`config.mk`:
```
export PLATFORM = ihp-sg13g2
export DESIGN_NAME = uart_serializer_flat
export DESIGN_NICKNAME = d
export VERILOG_FILES = /design/src/rtl/uart_serializer_if.sv /design/src/rtl/uart_serializer.sv /design/src/flat_wrapper.sv
export SDC_FILE = /design/constraint.sdc
export NUM_CORES = 1
export LEC_CHECK = 0
export BUFFER_PORTS_ARGS = -buffer_cell sg13g2_buf_2
export CAP_MARGIN = 20
export CELL_PAD_IN_SITES_DETAIL_PLACEMENT = 1
export CELL_PAD_IN_SITES_GLOBAL_PLACEMENT = 1
export CORE_AREA = 22 22 90 110
export DETAILED_ROUTE_END_ITERATION = 10
export DIE_AREA = 0 0 112 132
export PLACE_DENSITY_LB_ADDON = 0.1
export SYNTH_ARGS = -nofsm -noshare
export SYNTH_HDL_FRONTEND = slang
export SYNTH_SLANG_ARGS = --single-unit
```
`constraint.sdc`:
```
create_clock -name clk -period 1.85 [get_ports clk]
set_clock_uncertainty 0.1 [all_clocks]
set_input_delay 0.2775 -clock clk [delete_from_list [all_inputs] [get_ports clk]]
set_output_delay 0.2775 -clock clk [all_outputs]
set_load 0.05 [all_outputs]
```
`src/rtl/uart_serializer_if.sv`:
```
// Byte handshake between the output byte buffer and the UART serializer.
// The buffer drives tx_valid/tx_byte; the serializer reports busy, done and the line.
interface uart_serializer_if;
  logic       tx_valid;
  logic [7:0] tx_byte;
  logic       tx_busy;
  logic       tx_done;
  logic       tx_serial;

  modport master (output tx_valid, output tx_byte,
                  input  tx_busy, input tx_done, input tx_serial);
  modport slave  (input  tx_valid, input tx_byte,
                  output tx_busy, output tx_done, output tx_serial);
endinterface

```
`src/rtl/uart_serializer.sv`:
```
// 8N1 UART transmit stage: one byte per handshake, shifted out LSB-first.
// Define UART_TX_PARITY_EN to insert an even-parity bit after the data bits (8E1).
module uart_serializer #(
  parameter int CLKS_PER_BIT = 434,
  parameter int DATA_BITS    = 8,
  parameter int STOP_BITS    = 1
) (
  input  logic              clk,
  input  logic              reset,
  uart_serializer_if.slave  bus
);

  localparam int             CW        = $clog2(CLKS_PER_BIT);
  localparam logic [CW-1:0]  BAUD_LAST = CW'(CLKS_PER_BIT - 1);
  localparam logic [2:0]     LAST_DATA = 3'(DATA_BITS - 1);
  localparam logic [2:0]     LAST_STOP = 3'(STOP_BITS - 1);

`ifdef UART_TX_PARITY_EN
  typedef enum logic [2:0] {IDLE, START, DATA, PARITY, STOP, DONE} state_t;
`else
  typedef enum logic [2:0] {IDLE, START, DATA, STOP, DONE} state_t;
`endif

  state_t        state;
  logic [CW-1:0] baud_cnt;
  logic [2:0]    bit_idx;
  logic [7:0]    shift_reg;
  logic          busy;
  logic          done;
  logic          line;
`ifdef UART_TX_PARITY_EN
  logic          parity;
`endif

  assign bus.tx_busy   = busy;
  assign bus.tx_done   = done;
  assign bus.tx_serial = line;

  // bit_idx counts data bits in DATA and stop bits in STOP; every bit holds CLKS_PER_BIT cycles
  always_ff @(posedge clk) begin
    if (!reset) begin
      state     <= IDLE;
      baud_cnt  <= '0;
      bit_idx   <= '0;
      shift_reg <= '0;
      busy      <= 1'b0;
      done      <= 1'b0;
      line      <= 1'b1;
`ifdef UART_TX_PARITY_EN
      parity    <= 1'b0;
`endif
    end else begin
      case (state)
        IDLE: begin
          line     <= 1'b1;
          busy     <= 1'b0;
          done     <= 1'b0;
          baud_cnt <= '0;
          bit_idx  <= '0;
          if (bus.tx_valid) begin
            shift_reg <= bus.tx_byte;
            state     <= START;
            busy      <= 1'b1;
            line      <= 1'b0;
          end
        end

        START: begin
          if (baud_cnt == BAUD_LAST) begin
            baud_cnt  <= '0;
            bit_idx   <= '0;
            state     <= DATA;
            line      <= shift_reg[0];
            shift_reg <= {1'b0, shift_reg[7:1]};
`ifdef UART_TX_PARITY_EN
            parity    <= shift_reg[0];
`endif
          end else begin
            baud_cnt <= baud_cnt + CW'(1);
          end
        end

        DATA: begin
          if (baud_cnt == BAUD_LAST) begin
            baud_cnt <= '0;
            if (bit_idx == LAST_DATA) begin
              bit_idx <= '0;
`ifdef UART_TX_PARITY_EN
              state   <= PARITY;
              line    <= parity;
`else
              state   <= STOP;
              line    <= 1'b1;
`endif
            end else begin
              bit_idx   <= bit_idx + 3'd1;
              line      <= shift_reg[0];
              shift_reg <= {1'b0, shift_reg[7:1]};
`ifdef UART_TX_PARITY_EN
              parity    <= parity ^ shift_reg[0];
`endif
            end
          end else begin
            baud_cnt <= baud_cnt + CW'(1);
          end
        end

`ifdef UART_TX_PARITY_EN
        PARITY: begin
          if (baud_cnt == BAUD_LAST) begin
            baud_cnt <= '0;
            bit_idx  <= '0;
            state    <= STOP;
            line     <= 1'b1;
          end else begin
            baud_cnt <= baud_cnt + CW'(1);
          end
        end
`endif

        STOP: begin
          line <= 1'b1;
          if (baud_cnt == BAUD_LAST) begin
            baud_cnt <= '0;
            if (bit_idx == LAST_STOP) begin
              bit_idx <= '0;
              state   <= DONE;
              busy    <= 1'b0;
              done    <= 1'b1;
            end else begin
              bit_idx <= bit_idx + 3'd1;
            end
          end else begin
            baud_cnt <= baud_cnt + CW'(1);
          end
        end

        // tx_valid is deliberately not sampled here so no frame starts during the done pulse
        DONE: begin
          state <= IDLE;
          done  <= 1'b0;
          busy  <= 1'b0;
          line  <= 1'b1;
        end

        default: begin
          state <= IDLE;
          busy  <= 1'b0;
          done  <= 1'b0;
          line  <= 1'b1;
        end
      endcase
    end
  end

endmodule
```
`src/flat_wrapper.sv`:
```
// flat-port wrapper written by rule: the top's interface ports become plain ports
module uart_serializer_flat 
#(
  parameter int CLKS_PER_BIT = 434,
  parameter int DATA_BITS    = 8,
  parameter int STOP_BITS    = 1
)
  (clk, reset, bus_tx_valid, bus_tx_byte, bus_tx_busy, bus_tx_done, bus_tx_serial);
  uart_serializer_if bus_i ();
  input  logic clk;
  input  logic reset;
  input wire logic [$bits(bus_i.tx_valid)-1:0] bus_tx_valid;
  input wire logic [$bits(bus_i.tx_byte)-1:0] bus_tx_byte;
  output wire logic [$bits(bus_i.tx_busy)-1:0] bus_tx_busy;
  output wire logic [$bits(bus_i.tx_done)-1:0] bus_tx_done;
  output wire logic [$bits(bus_i.tx_serial)-1:0] bus_tx_serial;
  assign bus_i.tx_valid = bus_tx_valid;
  assign bus_i.tx_byte = bus_tx_byte;
  assign bus_tx_busy = bus_i.tx_busy;
  assign bus_tx_done = bus_i.tx_done;
  assign bus_tx_serial = bus_i.tx_serial;
  uart_serializer #(.CLKS_PER_BIT(CLKS_PER_BIT), .DATA_BITS(DATA_BITS), .STOP_BITS(STOP_BITS)) u_core (.clk(clk), .reset(reset), .bus(bus_i));
endmodule
```
**Yosys cells after proc, flatten, opt, wreduce, memory -nomap -nowiden**

Cells that the tools add are included.

- $add $sub $neg: 2
- Equal/unequal tests: 12
- Mux-type cells: 32
- Bitwise gates (word level): 1
- Reduce and logical (&&, ||, !) cells: 12

Operators with widths:

| cell | count |
|---|---|
| $mux 3 | 11 |
| $mux 8 | 4 |
| $pmux 3 s4 | 2 |
| $pmux 8 s3 | 1 |
| $pmux 9 s2 | 1 |
| $ne 2x1->1 const B | 5 |
| $add 9x1->9 const B | 1 |
| $eq 9x9->1 const B | 1 |
| $mux 1 | 9 |
| $mux 9 | 1 |
| $eq 3x2->1 const B | 2 |
| $logic_not 3->1 | 2 |
| $pmux 1 s3 | 2 |
| $reduce_and 6->1 | 1 |
| $reduce_and 5->1 | 1 |
| $ne 2x2->1 const B | 2 |
| $reduce_and 4->1 | 1 |
| $reduce_bool 4->1 | 1 |
| $add 3x1->3 const B | 1 |
| $eq 3x1->1 const B | 1 |
| $eq 3x3->1 const B | 1 |
| $reduce_and 3->1 | 1 |
| $reduce_bool 3->1 | 1 |
| $reduce_or 3->1 | 1 |
| other kinds (5) | 5 |

- Flip-flop bits (word level): 26
- Bits of input ports: 11
- Output and inout port bits: 3
- Logic and storage cells: 66

**Longest topological paths before layout**

Gate-level depths: netlist of the first run.

- Word-level depth: 4
- Mapped depth: 6
- Depth with buffers taken out: 5

**Least setup slack after synthesis of the first run**

No wires, ideal clock.

- Path type: register to register
- From: register u_core.baud_cnt[7]
- To: register u_core.shift_reg[1]
- Library setup time: 0.121 ns
- Data arrival time: 1.131 ns
- Required time: 1.629 ns
- Slack: 0.498 ns
- Stages on the path, launching flop included: 7
- Buffers on the path: 1
- Period minus slack after synthesis: 1.352 ns
- Cells stage by stage: dfrbpq_1 and4_2 nand3_1 a221oi_1 buf_2 nand2_1 a21oi_2

- Cells in the longest elaborated chain, start to end: 3
- Elaborated cells on any way between the ends: 4
- Those cells by class: eq/ne (3); reduce/logical (1)

RTL lines:

| what | RTL line | RTL |
|---|---|---|
| start: declaration | uart_serializer.sv:25 | `logic [CW-1:0] baud_cnt;` |
| start signal: assignment | uart_serializer.sv:79 | `baud_cnt <= baud_cnt + CW'(1);` |
| start signal: assignment | uart_serializer.sv:104 | `baud_cnt <= baud_cnt + CW'(1);` |
| start signal: assignment | uart_serializer.sv:134 | `baud_cnt <= baud_cnt + CW'(1);` |
| $eq 9x9->1 * | uart_serializer.sv:69, uart_serializer.sv:84 |  |
| $ne 2x1->1 (no line) | n/a |  |
| $reduce_and 5->1 (no line) * | n/a |  |
| end signal: assignment | uart_serializer.sv:61 | `shift_reg <= bus.tx_byte;` |
| end signal: assignment | uart_serializer.sv:74 | `shift_reg <= {1'b0, shift_reg[7:1]};` |
| end signal: assignment | uart_serializer.sv:98 | `shift_reg <= {1'b0, shift_reg[7:1]};` |
| end: declaration | uart_serializer.sv:27 | `logic [7:0] shift_reg;` |

Mark *: on every way between the ends. The rest lies on a longest branch, timed or not.
A chain may end at the register's enable or synchronous reset.

**Worst setup path after layout of the first run**

- From: register u_core.baud_cnt[1]
- To: register u_core.shift_reg[4]

The elaborated chain is that of the path after synthesis.

==> run_results.csv, run 1 <==
group,metric,value,unit
floorplan,dieWidth,112,um
global_routing,track_usage,0.0459,
power,switching_share,0.165,
setup_path,path_cells,"nor3_2 -> nand3_1 -> a221oi_1 -> buf_1 -> nand2_1 -> a21oi_1",
cts,cts.repair.resized,0,
placed_design,dpl-instance-area,0.00294,sq mm
power,ir_drop,2820,uV
synth,syn-cell-area,0.00263,sq mm
cts,clk_latency,0.19,ns
setup_path,worst_ep_arrival_time,1.59,ns
cts,ctsHoldBuffers,0,
synth,synth-seq-area-share,0.484,
cells_and_area,fin_nets,220,
synth,synth_cell_types,31,
timing,hold_viol_final,0,
setup_path,max_stage_delay,0.42,ns
synth,yosys_warnings,1,
setup_path,critPathMaxFanout,8,
timing,rsz0062_at_grt,"no",
global_routing,use_metal2,0.123,
timing,slew_viol_final,0,
cts,htreeDepth,2,
setup_path,cp-start-kind,"register",
floorplan,core.rowCount,23,
placed_design,hpwlAfterDp,3740,um
power,seq_power_share,0.708,
timing,period_minus_slack,1.62,ns
global_routing,grt.overflow.total,0,
floorplan,pin_count,14,
run,maxCapViolations,0,
setup_path,cpLargestDelayFamily,"compound AO/OA/AOI/OAI gates",
floorplan,core,0.00588,sq mm
global_routing,grt_max_degree,9,
cells_and_area,postLayoutCellArea,0.00303,sq mm
detailed_routing,wl_per_cell,22.4,um
cells_and_area,regArea,0.00127,sq mm
cts,cts.clk_slew.worst_paths,0.05,ns
cts,cts_buffers,5,
synth,synth_ff_type,"dfrbpq_1",
floorplan,initial_core_util,0.447,
power,p_clk_frac,0.202,
setup_path,slowest_stage,"a221oi_1",
timing,setup_viol,0,
global_routing,antenna_found_initial,0,
floorplan,tapCellCount,0,
timing,timing.fmax,616,MHz
cells_and_area,finish.utilization,0.514,
placed_design,gp_congestion,0.470,
cells_and_area,largest_register_ffs,9,
cells_and_area,drive_above_1_share,0.105,
setup_path,critical_path_buf_inv_count,1,
detailed_routing,num_vias,1210,
global_routing,use_metal4,0.000647,
placed_design,portBuffers,13,
floorplan,dieHeight,132,um
global_routing,top_usage_layer,"Metal2",
timing,tns,0,ns
detailed_routing,viasPerCell,5.79,
global_routing,grt_pass1_vias,1301,
synth,synth.avg_cell_area,16.2,sq um
power,p_int,929,uW
cts,cts_setup_buffers,0,
detailed_routing,drc_errors,0,
cells_and_area,multiInputGateArea,0.00129,sq mm
power,power_density,368,mW/mm^2
run_status,status,"completed",
floorplan,dieArea,0.0148,sq mm
setup_path,critPathKind,"register to register",
power,pwr-share-comb,0.089,
timing,slew-limit-headroom,0.822,
power,p_switching,183,uW
timing,drv_fanout,0,
synth,synth_seq_cells,26,
synth,synth_cells,162,
timing,min_period_over_period,0.878,
cells_and_area,areaGrowthSynthToFinish,15.0,%
cells_and_area,fillerInstances,421,
setup_path,endpoint_kind,"register",
detailed_routing,drt_iter0_drc,47,
cts,clock-sinks,26,
cts,max-clock-path-buffers,2,
timing,tightest_slew,0.446,ns
detailed_routing,drt.antenna.violating_nets,0,
cells_and_area,final_cell_count_no_fill,209,
power,p_leak,0.167,uW
placed_design,dp.cells,202,
cts,cts_tree,"built",
setup_path,cp_data_required_time,1.82,ns
cells_and_area,antenna_cells,0,
min_path,hold_path_class,"input port to register",
detailed_routing,drt-total-wl,4670,um
detailed_routing,first_pass_iters,4,
global_routing,use_metal3,0.0671,
global_routing,grt_pass1_wl,7530,um
cts,root_buffer,"buf_4",
==> synth_stat cells (4+ instances only) <==
cell,count,area [sq um]
buf_1,4,29.0
mux2_1,8,145
nand2b_1,10,90.7
dfrbpq_1,26,1270
a21oi_1,13,118
o21ai_1,8,72.6
nand2_1,15,109
xnor2_1,5,72.6
nand3_1,5,45.4
a21o_1,4,50.8
nor3_1,5,45.4
nand4_1,5,54.4
or2_1,5,45.4
nor2_1,18,131
inv_1,4,21.8
==> worst reg2reg max path, stage by stage, from the launching register on <==
cell,delay (ns)
dfrbpq_1,0.23
nor3_2,0.20
nand3_1,0.17
a221oi_1,0.42
buf_1,0.24
nand2_1,0.08
a21oi_1,0.08
==> final cells by class <==
class,instances,area share
clock inverters,2,0.00360
repair buffers,20,0.0558
multi-input cells,126,0.426
inverters,4,0.00719
clock buffers,5,0.0240
tie cells,26,0.0624
flip-flops and latches,26,0.421
==> cells in the final DEF (no fill, tap or decap) <==
master    instances
or3_1             1
nor4_1            3
and4_1            1
and2_1            3
o21ai_1           8
nand3_1           5
tiehi            26
a22oi_1           1
xor2_1            3
or2_1             5
nor2_1           18
mux2_1            8
nor2b_1           3
buf_1             7
nand2b_1         10
nor3_2            1
buf_2            13
xnor2_1           5
nor3_1            5
a221oi_1          3
nand4_1           5
a21oi_2           1
a21oi_1          13
nand2_1          15
nand3b_1          1
inv_1             6
buf_4             5
and3_1            2
dfrbpq_1         26
a21o_1            4
nor2b_2           1
and4_2            1
==> metal layers <==
metal	wire [um]	part of all wire
Metal4	51	0.011
Metal3	1860	0.40
Metal5	0	0
Metal2	2760	0.59
==> power by group through the flow <==
| stage | clock [uW] | combinational (uW) | sequential (uW) |
|---|---|---|---|
| 2_1_floorplan | 0 | 68.5 | 802 |
| 3_3_place_gp | 0 | 96.2 | 799 |
| 3_5_place_dp | 0 | 99.1 | 799 |
| 4_1_cts | 237 | 99.7 | 788 |
| 5_1_grt | 253 | 110 | 789 |
| 6_report | 225 | 99.3 | 788 |
==> cells by family after synthesis <==
logic type | Yosys count | synth area share
AO/OA/AOI/OAI | 30 | 0.118
buffers and inverters | 9 | 0.0228
flip-flops | 26 | 0.484
AND/OR/NAND/NOR | 80 | 0.273
XOR/XNOR | 8 | 0.0441
multiplexers | 8 | 0.0552
other | 1 | 0.00276
==> final timing paths <==
path                            cells past startpoint                 from                    to  slack [ns]
worst max-delay path                                6   u_core.baud_cnt[1]   u_core.shift_reg[4]        0.23
worst min-delay path                                2                reset  u_core.bus.tx_serial        0.17
worst max register to register                      6   u_core.baud_cnt[1]   u_core.shift_reg[4]        0.23
worst min register to register                      2  u_core.shift_reg[4]   u_core.shift_reg[4]        0.21
==> stage by stage <==
stage                     setup WS, ns  hold slack, ns  power (uW)
after floorplan                  0.498           0.178         871
after global placement           0.334           0.188         895
after detailed placement         0.219           0.202         898
after CTS                        0.207           0.169        1120
after global routing            0.0759           0.162        1150
final                            0.226           0.169        1110
Power figures use the tool's default switching activity.
==> run 2, diff against run 1 <==
- CORE_AREA: 22 22 90 110 -> 24 24 92 112
- DIE_AREA: 0 0 112 132 -> 0 0 116 136
==> run_results.csv, run 2 (synthesis gave the netlist of run 1 again) <==
group,metric,value,unit
run_status,status,"completed",
cts,cts_tree,"built",
floorplan,dieArea,0.0158,sq mm
power,p_leak,0.151,uW
floorplan,pin_count,14,
floorplan,core.rowCount,22,
setup_path,critPathKind,"register to register",
floorplan,initial_core_util,0.467,
cts,cts.clk_slew.worst_paths,0.05,ns
power,pwr-share-comb,0.090,
timing,tns,0,ns
cells_and_area,finish.utilization,0.539,
timing,rsz0062_at_grt,"no",
setup_path,rrSetupSlack,0.33,ns
detailed_routing,wl_per_cell,23.4,um
cts,root_buffer,"buf_4",
placed_design,hpwlAfterDp,3900,um
power,p_int,930,uW
min_path,hold_path_class,"input port to register",
detailed_routing,first_pass_iters,4,
detailed_routing,metal3_length,1900,um
global_routing,track_usage,0.0461,
timing,timing.fmax,658,MHz
setup_path,r2r_start,"u_core.baud_cnt[1]",
cells_and_area,drive_above_1_share,0.105,
timing,min_period_over_period,0.821,
timing,period_minus_slack,1.52,ns
cts,clock-sinks,26,
global_routing,grt_max_degree,9,
floorplan,dieWidth,116,um
detailed_routing,wl_metal2,2940,um
detailed_routing,wl_metal4,75,um
cells_and_area,fin_nets,221,
cts,clk_latency,0.20,ns
power,power_density,369,mW/mm^2
floorplan,dieHeight,136,um
cts,max-clock-path-buffers,2,
timing,setup_viol,0,
setup_path,endpoint_kind,"register",
timing,hold_viol_final,0,
detailed_routing,viasPerCell,5.78,
setup_path,critPathMaxFanout,8,
cells_and_area,antenna_cells,0,
detailed_routing,drc_errors,0,
placed_design,pre_cts_ws,0.349,ns
cells_and_area,largest_register_ffs,9,
placed_design,dp.cells,203,
cts,cts_buffers,5,
cts,cts.repair.resized,0,
floorplan,core,0.00563,sq mm
setup_path,cp-start-kind,"register",
cells_and_area,final_cell_count_no_fill,210,
placed_design,gp_congestion,0.489,
global_routing,grt.overflow.total,0,
setup_path,r2r_cells,6,
floorplan,tapCellCount,0,
detailed_routing,drt-total-wl,4920,um
setup_path,cp_data_required_time,1.83,ns
timing,slew_viol_final,0,
timing,hold_ws,0.179,ns
detailed_routing,drt.antenna.violating_nets,0,
power,switching_share,0.169,
detailed_routing,num_vias,1214,
placed_design,portBuffers,13,
global_routing,antenna_found_initial,0,
power,p_clk_frac,0.205,
timing,slew-limit-headroom,0.863,
min_path,whs_endpoint,"u_core.bus.tx_serial",
global_routing,grt_pass1_wl,8200,um
timing,drv_fanout,0,
power,seq_power_share,0.705,
timing,tightest_slew,0.342,ns
power,ir_drop,3310,uV
min_path,holdPathStages,2,
timing,setup_slack,0.330,ns
run,maxCapViolations,0,
cells_and_area,mostFrequentLayoutCells,"dfrbpq_1 (26), tiehi (26), nor2_1 (18)",
setup_path,worst_ep_arrival_time,1.50,ns
cts,htreeDepth,2,
power,p_switching,189,uW
cells_and_area,areaGrowthSynthToFinish,15.3,%
min_path,hp-start,"reset",
detailed_routing,drt_iter0_drc,107,
setup_path,reg2reg_to,"u_core.shift_reg[3]",
cts,cts_setup_buffers,0,
cts,ctsHoldBuffers,0,
global_routing,grt_pass1_vias,1307,
-- run 2: power by group through the flow --
stage | registers, uW | clock network [uW] | logic [uW]
global route | 789 | 257 | 112
global placement | 799 | 0 | 97.0
floorplan | 802 | 0 | 68.5
detailed placement | 800 | 0 | 100
finish | 789 | 229 | 101
CTS | 788 | 239 | 100
-- run 2: per-layer routing --
layer	share of wire	track usage
Metal5	0	0
Metal4	0.015	0
Metal3	0.39	0.0617
Metal2	0.60	0.133
-- run 2: worst max path at each step --
| stage | start | to | slack, ns | cells after the start |
|---|---|---|---|---|
| 6_report | u_core.baud_cnt[1] | u_core.shift_reg[3] | 0.33 | 6 |
| 5_1_grt | u_core.state[1] | u_core.shift_reg[5] | 0.21 | 7 |
| 2_1_floorplan | u_core.baud_cnt[7] | u_core.shift_reg[1] | 0.50 | 6 |
| 4_1_cts | u_core.baud_cnt[1] | u_core.shift_reg[5] | 0.33 | 6 |
| 3_3_place_gp | u_core.baud_cnt[7] | u_core.shift_reg[4] | 0.43 | 6 |
| 3_5_place_dp | u_core.baud_cnt[1] | u_core.shift_reg[5] | 0.35 | 6 |
-- run 2: layout make-up --
class / count / area [sq um]
Multi-Input combinational cell: 126 / 1290
Timing Repair Buffer: 21 / 176
Sequential cell: 26 / 1270
Tie cell: 26 / 189
Clock buffer: 5 / 72.6
Fill cell: 395 / 2590
Inverter: 4 / 21.8
Clock inverter: 2 / 10.9
-- run 2: worst max-delay path: stages, from the launching register on --
cell	delay [ns]
dfrbpq_1	0.22
nor3_2	0.18
nand3_1	0.17
a221oi_1	0.34
buf_1	0.23
nand2b_1	0.11
a21oi_1	0.05
-- run 2: through the flow --
stage	total power [uW]	instance area, sq um
detailed placement	900	2950
CTS	1130	3030
floorplan	871	2810
global route	1160	3030
finish	1120	3030
global placement	896	2950
==> run 3, diff against run 2 <==
- ABC_AREA: default -> 1
- CORE_AREA: 24 24 92 112 -> 24 24 95 116
- DIE_AREA: 0 0 116 136 -> 0 0 119 140
- clock period: 1.85 -> 1.5 ns (I/O delays scaled with it)
==> run_results.csv, run 3 <==
group,metric,value,unit
setup_path,critical_path_buf_inv_count,1,
detailed_routing,drt-total-wl,4980,um
global_routing,antenna_found_initial,0,
cells_and_area,mostFrequentLayoutCells,"nand2_1 (40), nor2_1 (29), dfrbpq_1 (26), tiehi (26), inv_1 (21)",
detailed_routing,drt_iter0_drc,61,
global_routing,grt_pass1_vias,1396,
setup_path,critPathKind,"register to register",
timing,hold_viol_final,0,
synth,synth.most_common_cell,"nand2_1",
floorplan,core,0.00613,sq mm
global_routing,top_usage_layer,"Metal2",
min_path,hp-start,"bus_tx_byte[7]",
synth,synth.avg_cell_area,13.8,sq um
setup_path,r2r_start,"u_core.state[2]",
cells_and_area,largest_register_ffs,9,
run_status,status,"completed",
synth,synth_cells,204,
timing,tns,0,ns
power,p_leak,0.165,uW
detailed_routing,viasPerCell,5.10,
min_path,whs_endpoint,"u_core.shift_reg[7]",
synth,synth_cell_types,24,
detailed_routing,wl_per_cell,19.8,um
placed_design,portBuffers,13,
timing,drv_fanout,0,
setup_path,max_stage_delay,0.25,ns
floorplan,dieArea,0.0167,sq mm
cts,clk_latency,0.19,ns
power,power_density,690,mW/mm^2
setup_path,critPathMaxFanout,8,
power,ir_drop,5970,uV
setup_path,cp_data_required_time,1.48,ns
cells_and_area,antenna_cells,0,
timing,rsz0062_at_grt,"no",
placed_design,dp.cells,245,
cells_and_area,drive_above_1_share,0.167,
synth,synth-seq-area-share,0.453,
floorplan,pin_count,14,
floorplan,dieWidth,119,um
detailed_routing,wl_metal2,2930,um
synth,synth_seq_cells,26,
global_routing,track_usage,0.0450,
cells_and_area,multiInputGateArea,0.00133,sq mm
timing,period_minus_slack,1.34,ns
synth,synthTopCellsByCount,"nand2_1 (40), nor2_1 (29), dfrbpq_1 (26), inv_1 (19), nor2b_1 (16)",
cells_and_area,fillerInstances,470,
floorplan,tapCellCount,0,
global_routing,grt_pass1_wl,8380,um
timing,timing.fmax,746,MHz
cts,htreeDepth,2,
timing,setup_viol,0,
cells_and_area,fin_nets,263,
cts,clock-sinks,26,
cts,cts.clk_slew.worst_paths,0.05,ns
placed_design,hpwlAfterDp,4200,um
placed_design,gp_congestion,0.478,
cells_and_area,regArea,0.00127,sq mm
setup_path,endpoint_kind,"register",
timing,tightest_slew,0.191,ns
synth,synth_top_area_frac,0.453,
timing,hold_ws,0.115,ns
cells_and_area,final_cell_count_no_fill,252,
global_routing,use_metal4,0,
detailed_routing,num_vias,1286,
setup_path,rrSetupSlack,0.16,ns
cts,cts_setup_buffers,0,
detailed_routing,drt.antenna.violating_nets,0,
floorplan,core.rowCount,23,
synth,syn-cell-area,0.00281,sq mm
timing,slew-limit-headroom,0.924,
cts,root_buffer,"buf_4",
cts,cts_tree,"built",
synth,synth_ff_type,"dfrbpq_1",
setup_path,slowest_stage,"dfrbpq_1",
cts,cts_buffers,5,
min_path,holdPathStages,3,
cts,cts.repair.resized,0,
cts,ctsHoldBuffers,0,
setup_path,reg2reg_to,"u_core.shift_reg[2]",
setup_path,r2r_cells,8,
floorplan,initial_core_util,0.458,
global_routing,grt.overflow.total,0,
min_path,hold_path_class,"input port to register",
floorplan,dieHeight,140,um
detailed_routing,metal3_length,1960,um
run,maxCapViolations,0,
global_routing,use_metal2,0.121,
global_routing,grt_max_degree,9,
setup_path,path_cells,"nor2_2 -> nand2_2 -> nand2_2 -> buf_1 -> nor2b_1 -> a21oi_1 -> nor2b_1 -> nor2_1",
synth,synth_area_leader_cell,"dfrbpq_1",
setup_path,cp-start-kind,"register",
setup_path,worst_ep_arrival_time,1.32,ns
cts,max-clock-path-buffers,2,
synth,yosys_warnings,1,
setup_path,crit_cells,8,
cells_and_area,areaGrowthSynthToFinish,13.0,%
power,total_power,2190,uW
timing,slew_viol_final,0,
detailed_routing,drc_errors,0,
global_routing,use_metal3,0.0653,
setup_path,cpLargestDelayFamily,"simple AND/OR/NAND/NOR gates",
detailed_routing,first_pass_iters,4,
timing,min_period_over_period,0.893,
detailed_routing,wl_metal4,84,um
cells_and_area,final_common_cell,"nand2_1",
synth,netlist_top_cells_area,"dfrbpq_1 (45%), nand2_1 (10%), nor2_1 (7.5%)",
-- run 3: cell types whose count changed in the layout (fill, tap and decap cells not counted), moves of 6 or more --
cell / delta
nor2_1: +11
nand2_2: +11
o21ai_1: -6
nand2_1: +25
inv_1: +15
nor2b_1: +13
mux2_1: -8
-- run 3: where the power goes --
| group | switching, uW | internal [uW] |
|---|---|---|
| sequential | 60.5 | 1120 |
| clock | 151 | 127 |
| combinational | 472 | 263 |
-- run 3: stage by stage --
stage          setup WS (ns)   util  instance area, sq um
2_1_floorplan          0.428      -                  2990
3_3_place_gp           0.254  0.504                  3090
3_5_place_dp           0.182  0.504                  3090
4_1_cts                0.148  0.518                  3180
5_1_grt               0.0403  0.518                  3180
6_report               0.160  0.518                  3180
-- run 3: how the worst max path moves through the flow --
stage	start	to
2_1_floorplan	u_core.state[2]	u_core.shift_reg[0]
3_3_place_gp	u_core.state[2]	u_core.shift_reg[1]
3_5_place_dp	u_core.state[2]	u_core.shift_reg[4]
4_1_cts	u_core.state[2]	u_core.shift_reg[2]
5_1_grt	u_core.state[2]	u_core.shift_reg[4]
6_report	u_core.state[2]	u_core.shift_reg[2]
-- run 3: final cells by class --
type / count / share of cell area
clock buffer: 5 / 0.0228
timing repair buffer: 19 / 0.0508
tie: 26 / 0.0594
inverter: 22 / 0.0428
multi-input combinational: 152 / 0.420
sequential: 26 / 0.401
clock inverter: 2 / 0.00343
-- run 3: per-layer routing --
layer | up-vias | share of wire
Metal1 | 733 | -
Metal2 | 540 | 0.59
Metal5 | - | 0
Metal3 | 13 | 0.39
Metal4 | 0 | 0.017
-- run 3: tightest hold or removal path: stages --
cell and delay (ns):
buf_2 0.06, nand2_1 0.04, a21oi_2 0.05
-- run 3: cells by family (layout without fill, tap and decap cells) --
kind of cell,Yosys count,count (layout),share of synthesized area
compound gates,19,19,0.0652
buf+inv,25,48,0.0703
simple gates,131,131,0.399
flops,26,26,0.453
xor+xnor,2,2,0.0103
other cells,1,26,0.00258
